## config.mk

```make
export PLATFORM = ihp-sg13g2
export DESIGN_NAME = instr_fetch_flat
export DESIGN_NICKNAME = d
export VERILOG_FILES = /design/src/rtl/instr_fetch_if.sv /design/src/rtl/instr_fetch.sv /design/src/flat_wrapper.sv
export SDC_FILE = /design/constraint.sdc
export NUM_CORES = 1
export LEC_CHECK = 0
export BUFFER_PORTS_ARGS = -buffer_cell sg13g2_buf_2
export CORE_MARGIN = 20
export CORE_UTILIZATION = 45
export CTS_CLUSTER_DIAMETER = 100
export DETAILED_ROUTE_END_ITERATION = 10
export HOLD_SLACK_MARGIN = 0.03
export PLACE_DENSITY = 0.68
export SLEW_MARGIN = 20
export SYNTH_ARGS = -nofsm -noshare
export SYNTH_HDL_FRONTEND = slang
export SYNTH_SLANG_ARGS = --single-unit
```

## constraint.sdc

```tcl
create_clock -name clk -period 4 [get_ports clk]
set_input_delay 0.4 -clock clk [delete_from_list [all_inputs] [get_ports clk]]
set_output_delay 0.4 -clock clk [all_outputs]
set_load 0.01 [all_outputs]
```

## src/rtl/instr_fetch_if.sv

```systemverilog
// rtl/instr_fetch_if.sv - instruction memory, decode hand-off and redirect signals of the fetch unit
interface instr_fetch_if;
  logic        mem_req_valid;
  logic [31:0] mem_req_addr;
  logic        mem_req_ready;
  logic        mem_resp_valid;
  logic [31:0] mem_resp_data;
  logic        instr_valid;
  logic [31:0] instr;
  logic [31:0] instr_pc;
  logic        instr_ready;
  logic        redirect;
  logic [31:0] redirect_pc;

  modport master (
    output mem_req_valid,
    output mem_req_addr,
    input  mem_req_ready,
    input  mem_resp_valid,
    input  mem_resp_data,
    output instr_valid,
    output instr,
    output instr_pc,
    input  instr_ready,
    input  redirect,
    input  redirect_pc
  );

  modport slave (
    input  mem_req_valid,
    input  mem_req_addr,
    output mem_req_ready,
    output mem_resp_valid,
    output mem_resp_data,
    input  instr_valid,
    input  instr,
    input  instr_pc,
    output instr_ready,
    output redirect,
    output redirect_pc
  );
endinterface

```

## src/rtl/instr_fetch.sv

```systemverilog
// rtl/instr_fetch.sv - fetch unit: one outstanding word read, {pc, word} FIFO to decode, redirect flush
module instr_fetch #(
  parameter int unsigned DEPTH    = 2,
  parameter logic [31:0] RESET_PC = 32'h0000_0000
) (
  input logic           clk,
  input logic           rst,
  instr_fetch_if.master bus
);
  localparam int unsigned PW = $clog2(DEPTH);
  localparam int unsigned CW = $clog2(DEPTH + 1);
  localparam logic [CW-1:0] FULL = CW'(DEPTH);

  typedef enum logic {S_REQ, S_WAIT} state_t;

  state_t        r_state;
  logic [31:0]   r_fetch_pc;
  logic [31:0]   r_req_pc;
  logic [31:0]   r_pc_mem   [DEPTH];
  logic [31:0]   r_word_mem [DEPTH];
  logic [PW-1:0] r_rd_ptr;
  logic [PW-1:0] r_wr_ptr;
  logic [CW-1:0] r_count;
  logic          r_discard;
  logic          r_req_valid;
  logic          r_instr_valid;

  logic          w_req_fire;
  logic          w_resp_take;
  logic          w_push;
  logic          w_pop;
  state_t        w_state_nxt;
  logic [CW-1:0] w_count_nxt;
  logic          w_discard_nxt;
  logic [31:0]   w_fetch_pc_nxt;

  assign w_req_fire  = r_req_valid && bus.mem_req_ready;
  assign w_resp_take = (r_state == S_WAIT) && bus.mem_resp_valid;
  assign w_push      = w_resp_take && !r_discard && !bus.redirect;
  assign w_pop       = r_instr_valid && bus.instr_ready && !bus.redirect;

  always_comb begin
    w_state_nxt = r_state;
    case (r_state)
      S_REQ:   if (w_req_fire)  w_state_nxt = S_WAIT;
      S_WAIT:  if (w_resp_take) w_state_nxt = S_REQ;
      default: w_state_nxt = S_REQ;
    endcase
  end

  always_comb begin
    w_count_nxt = r_count;
    if (bus.redirect)
      w_count_nxt = '0;
    else if (w_push && !w_pop)
      w_count_nxt = r_count + CW'(1);
    else if (!w_push && w_pop)
      w_count_nxt = r_count - CW'(1);
  end

  // A redirect leaves a read in flight when it lands in WAIT without data or on an accept.
  always_comb begin
    w_discard_nxt = r_discard;
    if (bus.redirect)
      w_discard_nxt = ((r_state == S_WAIT) && !bus.mem_resp_valid) || w_req_fire;
    else if (w_resp_take)
      w_discard_nxt = 1'b0;
  end

  always_comb begin
    w_fetch_pc_nxt = r_fetch_pc;
    if (bus.redirect)
      w_fetch_pc_nxt = {bus.redirect_pc[31:2], 2'b00};
    else if (w_req_fire)
      w_fetch_pc_nxt = r_fetch_pc + 32'd4;
  end

  always_ff @(posedge clk or posedge rst) begin
    if (rst) begin
      r_state       <= S_REQ;
      r_fetch_pc    <= RESET_PC;
      r_req_pc      <= RESET_PC;
      r_rd_ptr      <= '0;
      r_wr_ptr      <= '0;
      r_count       <= '0;
      r_discard     <= 1'b0;
      r_req_valid   <= 1'b0;
      r_instr_valid <= 1'b0;
      for (int i = 0; i < int'(DEPTH); i++) begin
        r_pc_mem[i]   <= '0;
        r_word_mem[i] <= '0;
      end
    end else begin
      r_state    <= w_state_nxt;
      r_fetch_pc <= w_fetch_pc_nxt;
      r_count    <= w_count_nxt;
      r_discard  <= w_discard_nxt;
      if (w_req_fire)
        r_req_pc <= r_fetch_pc;
      if (w_push) begin
        r_pc_mem[r_wr_ptr]   <= r_req_pc;
        r_word_mem[r_wr_ptr] <= bus.mem_resp_data;
      end
      if (bus.redirect) begin
        r_rd_ptr <= '0;
        r_wr_ptr <= '0;
      end else begin
        if (w_push)
          r_wr_ptr <= r_wr_ptr + PW'(1);
        if (w_pop)
          r_rd_ptr <= r_rd_ptr + PW'(1);
      end
      // Request needs a free slot reserved for its response.
      r_req_valid   <= (w_state_nxt == S_REQ) && (w_count_nxt < FULL);
      r_instr_valid <= (w_count_nxt != '0);
    end
  end

  assign bus.mem_req_valid = r_req_valid;
  assign bus.mem_req_addr  = r_fetch_pc;
  assign bus.instr_valid   = r_instr_valid;
  assign bus.instr         = r_word_mem[r_rd_ptr];
  assign bus.instr_pc      = r_pc_mem[r_rd_ptr];
endmodule

```

## src/flat_wrapper.sv

```systemverilog
// flat-port wrapper written by rule: the top's interface ports become plain ports
module instr_fetch_flat 
#(
  parameter int unsigned DEPTH    = 2,
  parameter logic [31:0] RESET_PC = 32'h0000_0000
)
  (clk, rst, bus_mem_req_valid, bus_mem_req_addr, bus_mem_req_ready, bus_mem_resp_valid, bus_mem_resp_data, bus_instr_valid, bus_instr, bus_instr_pc, bus_instr_ready, bus_redirect, bus_redirect_pc);
  instr_fetch_if bus_i ();
  input logic clk;
  input logic rst;
  output wire logic [$bits(bus_i.mem_req_valid)-1:0] bus_mem_req_valid;
  output wire logic [$bits(bus_i.mem_req_addr)-1:0] bus_mem_req_addr;
  input wire logic [$bits(bus_i.mem_req_ready)-1:0] bus_mem_req_ready;
  input wire logic [$bits(bus_i.mem_resp_valid)-1:0] bus_mem_resp_valid;
  input wire logic [$bits(bus_i.mem_resp_data)-1:0] bus_mem_resp_data;
  output wire logic [$bits(bus_i.instr_valid)-1:0] bus_instr_valid;
  output wire logic [$bits(bus_i.instr)-1:0] bus_instr;
  output wire logic [$bits(bus_i.instr_pc)-1:0] bus_instr_pc;
  input wire logic [$bits(bus_i.instr_ready)-1:0] bus_instr_ready;
  input wire logic [$bits(bus_i.redirect)-1:0] bus_redirect;
  input wire logic [$bits(bus_i.redirect_pc)-1:0] bus_redirect_pc;
  assign bus_mem_req_valid = bus_i.mem_req_valid;
  assign bus_mem_req_addr = bus_i.mem_req_addr;
  assign bus_i.mem_req_ready = bus_mem_req_ready;
  assign bus_i.mem_resp_valid = bus_mem_resp_valid;
  assign bus_i.mem_resp_data = bus_mem_resp_data;
  assign bus_instr_valid = bus_i.instr_valid;
  assign bus_instr = bus_i.instr;
  assign bus_instr_pc = bus_i.instr_pc;
  assign bus_i.instr_ready = bus_instr_ready;
  assign bus_i.redirect = bus_redirect;
  assign bus_i.redirect_pc = bus_redirect_pc;
  instr_fetch #(.DEPTH(DEPTH), .RESET_PC(RESET_PC)) u_core (.clk(clk), .rst(rst), .bus(bus_i));
endmodule
```

==> results of run 1 <==
==> metal layers <==
| layer | share of wire [%] | wire [µm] |
|---|---|---|
| Metal3 | 46 | 13470 |
| Metal4 | 1.6 | 471 |
| Metal2 | 52 | 15300 |
| Metal5 | 0 | 0 |
==> stage by stage <==
stage | total power, mW | utilization, % | area [µm²] | hold slack [ns]
2_1_floorplan | 4.860 | - | 15440 | 0.2760
3_3_place_gp | 5.344 | 50.88 | 17060 | 0.2898
3_5_place_dp | 5.412 | 50.88 | 17060 | 0.2977
4_1_cts | 7.186 | 55.36 | 18560 | 0.1656
5_1_grt | 7.436 | 55.36 | 18560 | 0.1589
6_report | 7.125 | 55.36 | 18560 | 0.1912
==> Yosys cell counts <==
| master | count |
|---|---|
| nand4_1 | 13 |
| xor2_1 | 21 |
| and2_1 | 7 |
| buf_1 | 37 |
| or4_1 | 1 |
| buf_4 | 4 |
| mux2_2 | 1 |
| or2_1 | 1 |
| buf_8 | 2 |
| nand2_1 | 42 |
| and4_1 | 4 |
| nand3b_1 | 1 |
| o21ai_1 | 28 |
| nand3_1 | 13 |
| or3_1 | 1 |
| mux2_1 | 215 |
| a21oi_1 | 2 |
| nor2_1 | 6 |
| tielo | 1 |
| dfrbpq_1 | 192 |
| xnor2_1 | 12 |
| inv_1 | 5 |
| nand2b_1 | 2 |
| nor4_2 | 2 |
| nor3_1 | 4 |
| and3_1 | 4 |
==> flip-flops by register name (all words and copies together) (netlist names) <==
signal / count
u_core.bus.instr_valid: 1
u_core.bus.mem_req_addr: 30
u_core.r_pc_mem: 60
u_core.bus.mem_req_valid: 1
u_core.r_req_pc: 30
u_core.r_word_mem: 64
u_core.r_wr_ptr: 1
u_core.r_count: 2
u_core.r_rd_ptr: 1
u_core.r_discard: 1
u_core.r_state: 1
==> power breakdown <==
group / internal (mW) / switching, mW / total, mW
Combinational: 0.832 / 0.523 / 1.35
Clock: 1.19 / 0.572 / 1.76
Sequential: 3.70 / 0.314 / 4.01
==> critical path, stage by stage, from the launching register on <==
cell	delay [ns]
dfrbpq_1	0.29
buf_1	0.24
buf_1	0.24
buf_1	0.31
mux2_1	0.25
buf_2	0.10
==> cell families after synthesis <==
kind of cell              after synthesis  synth area share, %
AOI/OAI and AO/OA                      30                1.766
xor gates and xnor gates               33                3.108
buffers and inverters                  48                2.602
DFF                                   192                61.02
muxes                                 216                25.44
other                                   1              0.04709
and+or+nand+nor                       101                6.015
==> final timing paths <==
path	slack [ns]	end	cells past startpoint
min	0.19	u_core.bus.mem_req_addr[16]	3
max in group asynchronous	2.71	u_core.r_pc_mem[56]	6
max reg2reg	1.92	u_core.r_pc_mem[15]	5
max	1.80	bus_instr_pc[21]	5
min reg2reg	0.30	u_core.r_req_pc[2]	2
min in group asynchronous	0.51	u_core.r_word_mem[1]	3
==> cell type report <==
| type | count | area [µm²] | share of cell area [%] |
|---|---|---|---|
| Tie cell | 4 | 29.03 | 0.1564 |
| Clock buffer | 49 | 1504 | 8.103 |
| Sequential cell | 192 | 9406 | 50.67 |
| Multi-Input combinational cell | 380 | 5599 | 30.16 |
| Inverter | 5 | 27.22 | 0.1466 |
| Timing Repair Buffer | 235 | 1998 | 10.76 |
==> run metrics, run 1 <==
run status=finished with violations; violated checks=fanout limit; drt drc=0; core box area=~34000 µm²; routability cong.=roughly 0.56; HP Start=bus_redirect_pc[16]; Resized Gates After CTS=0; CP Class=reg -> out; latest clock arrival within the worst-skew pair=approximately 0.37 ns; nets=937; max-fanout violation count=1; Metal2 Use GR=around a fifth; Max clock buf depth=3; synthesis-to-layout area growth=20.44%; Synth Register Bits=~190; Tightest Pin Transition=0.7079 ns; Synth cell types=26; Post-Syn Area per Cell=24.82 µm²; post-route clock period utilization=54.91%; Yosys warning total=1; post-route ant nets=0; Place WS=~1.6 ns; number of diodes=0; clk_skew=approximately 0.0084 ns; synth top area cells=dfrbpq_1 (61%), mux2_1 (25%), nand2_1 (2.0%), xor2_1 (2.0%), buf_1 (1.7%); post-DP HPWL=22.38 mm; Metal3 Track Usage GR=approximately an eighth; P_leak=between 1000 and 1500 nW; CTS tree=done; final hold violations=0; vias per cell=about 6.4; worst path required time=approximately 3.6 ns; unrepaired setup endpoints after global routing=no; Die H=~230 µm; Placed Cells=roughly 820; largest net degree at the start of global routing=17; Slew HR=71.77%; Hold Path Class=in -> reg; Worst Path Max Fanout=8; post-synth top area cell=dfrbpq_1; antenna violations before repair=0; grt total ovfl=0; setup TNS=0 ns; startpoint types=register; commonest non-fill, non-tap cell in the layout=mux2_1; highest clock rate=approximately 460 MHz; Non-Filler Instances=roughly 870; WL/cell=~34 µm; starting density of the core=between 40 and 50%; H-tree Lvls=5; final setup fails=0; TritonCTS Buffers=49; clock root buffer=buf_8; Synth Cell Area=between 15000 and 20000 µm²; sequential fraction of the synthesis area=between 60 and 70%; fraction of layout cells with a size suffix above 1=approximately a quarter; Die Wd=~230 µm; # Taps=0; grt peak-use layer=Metal2; minimum clock period=2.196 ns; final worst setup slack=roughly 1.8 ns; crit path launch=u_core.r_rd_ptr; Critical Path End Type=primary output; Port Buffers=161; Die ar.=between 50000 and 60000 µm²; Synth top area share=61.02%; first-pass GRT wire length=45.11 mm; Post-Synthesis Cells=~620; Num Clock Sinks=192; fillers=between 1.5k and 2k; Power Dens Cells=383.8 nW/µm²; # hold bufs at CTS=0; clk slew on worst S/H paths=~0.03 ns; row cnt=48; setup bufs post-CTS=0; total of max-cap violations=0; commonest cells after routing, fill and taps aside=mux2_1 (215), dfrbpq_1 (192), buf_2 (161), buf_1 (74), nand2_1 (42); Max VDD drop=roughly 4.2 mV; WP data arrival=approximately 1.8 ns; vias=approximately 5.5k; routed wire length=about 29 mm; fin. max-slew vios=0; vias in the first global route=around 6.2k; Boundary Pins=~170; Reg2Reg Launch Point=u_core.r_state; initial DRC count=between 200 and 250; total track usage=slightly below 8%; First-pass DRT Iterations=4; Metal4 usage=less than 1%
Note: power is estimated with default switching activity, not from simulation.
==> inputs of run 2 (changes only) <==
- ABC_AREA: not set -> 1
- PLACE_DENSITY: 0.68 -> 0.65
- clock period: 4 -> 2.2 ns (I/O delays scaled with it)
==> run 2 against run 1 <==
The run still ends with fanout limit unresolved. Sequential share of layout area is 2.4 points lower. Total power grew 74%. Clock power is 81% higher. Final area rose by 4.9%. Worst hold slack lost 0.14 ns. Clock-buffer cell count unchanged. Via count up 23%. Critical path type is now reg -> reg.
==> run metrics, run 2 <==
total track usage=7.632% (-0.082 points); Tightest Pin Transition=0.5204 ns (-0.1875 ns); highest clock rate=~460 MHz; Synth cell types=22 (-15%); synth top area cells=dfrbpq_1 (60%), o21ai_1 (10%), nand2_1 (8.9%), mux2_1 (7.2%), inv_1 (3.4%); final setup fails=0 (unchanged); Bufs and invs on worst path=1 (-3); synthesis-to-layout area growth=25.26%; starting density of the core=46.25% (+0.29 points); Boundary Pins=168 (unchanged); slowest cell on the critical path=dfrbpq_2; Slew HR=79.24% (+7.5 points); grt total ovfl=0 (unchanged); TritonCTS Buffers=49 (unchanged); xor and xnor fraction of the mapped netlist area=0.8402% (-2.3 points); row cnt=48 (unchanged); fin. max-slew vios=0 (unchanged); post-synth top area cell=dfrbpq_1; top post-synthesis cells by count=dfrbpq_1 (192), nand2_1 (190), o21ai_1 (174); WP data arrival=2.43 ns (+0.63 ns); Synth Flop Type=dfrbpq_1; post-DP HPWL=22.90 mm (+2.3%); WL/cell=24.92 µm (-26%); Hold Path Class=in -> reg; fraction of layout cells with a size suffix above 1=19.30% (-5.3 points); run status=finished with violations; post-route ant nets=0 (unchanged); CTS tree=done; post-route clock period utilization=slightly below 100%; initial DRC count=294 (+39%); minimum clock period=2.188 ns; Die Wd=225.9 µm (+0.36%); Post-Synthesis Cells=879 (+42%); Max stage delay on crit path=0.20 ns (-0.11 ns); worst path required time=2.44 ns (-1.16 ns); unrepaired setup endpoints after global routing=yes; First-pass DRT Iterations=4 (unchanged); worst path cell trace=nand3_1, nor3_2, nand4_1, nor3_2, nand4_1, nor3_2, nand4_1, nor3_2, nand4_1, nor3_2, buf_2, nand2_2, xnor2_1, o21ai_1; clk slew on worst S/H paths=0.03 ns (about the same); drt drc=0 (unchanged); most used cell, CP=nor3_2; Max VDD drop=6.784 mV (+62%); Place WS=0.02168 ns (-1.604 ns); Critical Path End Type=register; vias in the first global route=7255 (+17%); CP Class=reg -> reg; Power Dens Cells=636.2 nW/µm² (+66%); routed wire length=29.71 mm (+1.6%); top flop regs=u_core.r_word_mem (64), u_core.r_pc_mem (60); startpoint types=register; first-pass GRT wire length=46.02 mm (+2.0%); Port Buffers=161 (unchanged); largest net degree at the start of global routing=17 (unchanged); core box area=33620 µm² (+0.26%); CP delay by family, top=simple AND/OR/NAND/NOR gates; P_leak=1015 nW (-6.0%); vias per cell=5.694 (-11%); Biggest register=u_core.r_word_mem; max reg flops=64 (unchanged); Synth Register Bits=192 (unchanged); antenna violations before repair=0 (unchanged); Compound-Gate Fraction of Synth Area=13.10% (+11 points); vias=6787 (+23%); Yosys warning total=1 (unchanged); count leader, synth=dfrbpq_1; final worst setup slack=0.01155 ns (-1.792 ns); H-tree Lvls=5 (unchanged); simple-gate share of the synthesized area=12.31% (+6.3 points); Design Power=12.39 mW (+74%); Worst Path Max Fanout=5 (-3); number of diodes=0 (unchanged); Post-Syn Area per Cell=17.69 µm² (-29%); commonest cells after routing, fill and taps aside=nand2_1 (190), dfrbpq_1 (190), o21ai_1 (174), buf_2 (168), buf_1 (125); multiplexer share of the synthesized area=7.235% (-18 points); nets=1264 (+35%); # Taps=0 (unchanged); Synth Cell Area=15550 µm² (+0.88%); total of max-cap violations=0 (unchanged); Synth top area share=60.49% (-0.53 points); fillers=1792 (+6.5%); largest family of logic cells by synthesized area=compound AO/OA/AOI/OAI gates; setup TNS=0 ns (unchanged); Max clock buf depth=3 (unchanged); Die H=225.9 µm (+0.36%); routability cong.=0.5512 (-1.8%); max-fanout violation count=1 (unchanged); violated checks=fanout limit; Die ar.=51020 µm² (+0.73%); Num Clock Sinks=192 (unchanged); sequential fraction of the synthesis area=60.49% (-0.53 points); final hold violations=0 (unchanged); latest clock arrival within the worst-skew pair=0.37 ns (about the same); clock root buffer=buf_8; clk_skew=0.005448 ns (-0.002937 ns)
## run 2: changes by cell type after synthesis, sizes merged, moves of 11 or more
cell | previous run | this run
mux2 | 216 | 62
nand2 | 42 | 191
o21ai | 28 | 174
inv | 5 | 96
a22oi | 0 | 29
xor2 | 21 | 0
buf | 43 | 55
a21oi | 2 | 13
nor2 | 6 | 17
## run 2: cell type report
type	instances	area [µm²]	area share, %
Sequential cell	192	9409	48.31
Multi-Input combinational cell	535	5207	26.73
Timing Repair Buffer	316	2801	14.38
Clock buffer	49	1504	7.722
Inverter	96	526.2	2.701
Tie cell	4	29.03	0.1490
## run 2: per-stage QoR
step                      hold WS (ns)  instance area, µm²  cells  utilization (%)
final                          0.05030               19480   1192            57.94
after global routing           0.03179               19480   1192            57.94
after CTS                      0.03028               19400   1184            57.72
after detailed placement        0.2803               17590   1116            52.32
after global placement          0.2761               17590   1116            52.32
after floorplan                 0.2676               15570    882                -
## run 2: kinds of logic (layout without fill, tap and decap cells)
group | count (synthesis) | count (layout)
AOI/OAI and AO/OA | 218 | 218
xor gates and xnor gates | 9 | 9
buffers and inverters | 151 | 461
DFF | 192 | 192
muxes | 62 | 62
other | 1 | 4
and+or+nand+nor | 246 | 246
## run 2: report_power, final
part           internal, mW  switching (mW)
Combinational          1.15            1.26
Sequential             6.38           0.424
Clock                  2.16            1.03
## run 2: repair_timing
| action | CTS | global route |
|---|---|---|
| resized for setup | 0 | 3 |
| hold endpoints to repair | 30 | 1 |
| setup endpoints to repair | 0 | 7 |
| setup buffers | 0 | 7 |
| hold buffers | 19 | 1 |
## run 2: final timing paths
| check | endpoint | cells past startpoint | start | slack (ns) |
|---|---|---|---|---|
| hold reg to reg | u_core.r_pc_mem[18] | 2 | u_core.r_pc_mem[18] | 0.28 |
| setup / recovery | u_core.bus.mem_req_addr[28] | 14 | u_core.bus.mem_req_addr[2] | 0.01 |
| hold / removal | u_core.r_word_mem[0] | 3 | bus_mem_resp_data[0] | 0.05 |
| max in group asynchronous | u_core.r_pc_mem[59] | 5 | rst | 1.40 |
| setup reg to reg | u_core.bus.mem_req_addr[28] | 14 | u_core.bus.mem_req_addr[2] | 0.01 |
| min in group asynchronous | u_core.r_req_pc[4] | 2 | rst | 0.11 |
## run 2: worst min-delay path, stage by stage
cell	delay, ns
buf_2	0.06
inv_1	0.04
o21ai_1	0.06
## run 2: per-layer routing
metal | GRT usage (%) | vias to the layer above | wire, µm
Metal1 | - | 3690 | -
Metal5 | 0 | - | 0
Metal4 | 0.06012 | 0 | 167
Metal2 | 17.77 | 3061 | 15520
Metal3 | 13.17 | 36 | 14020
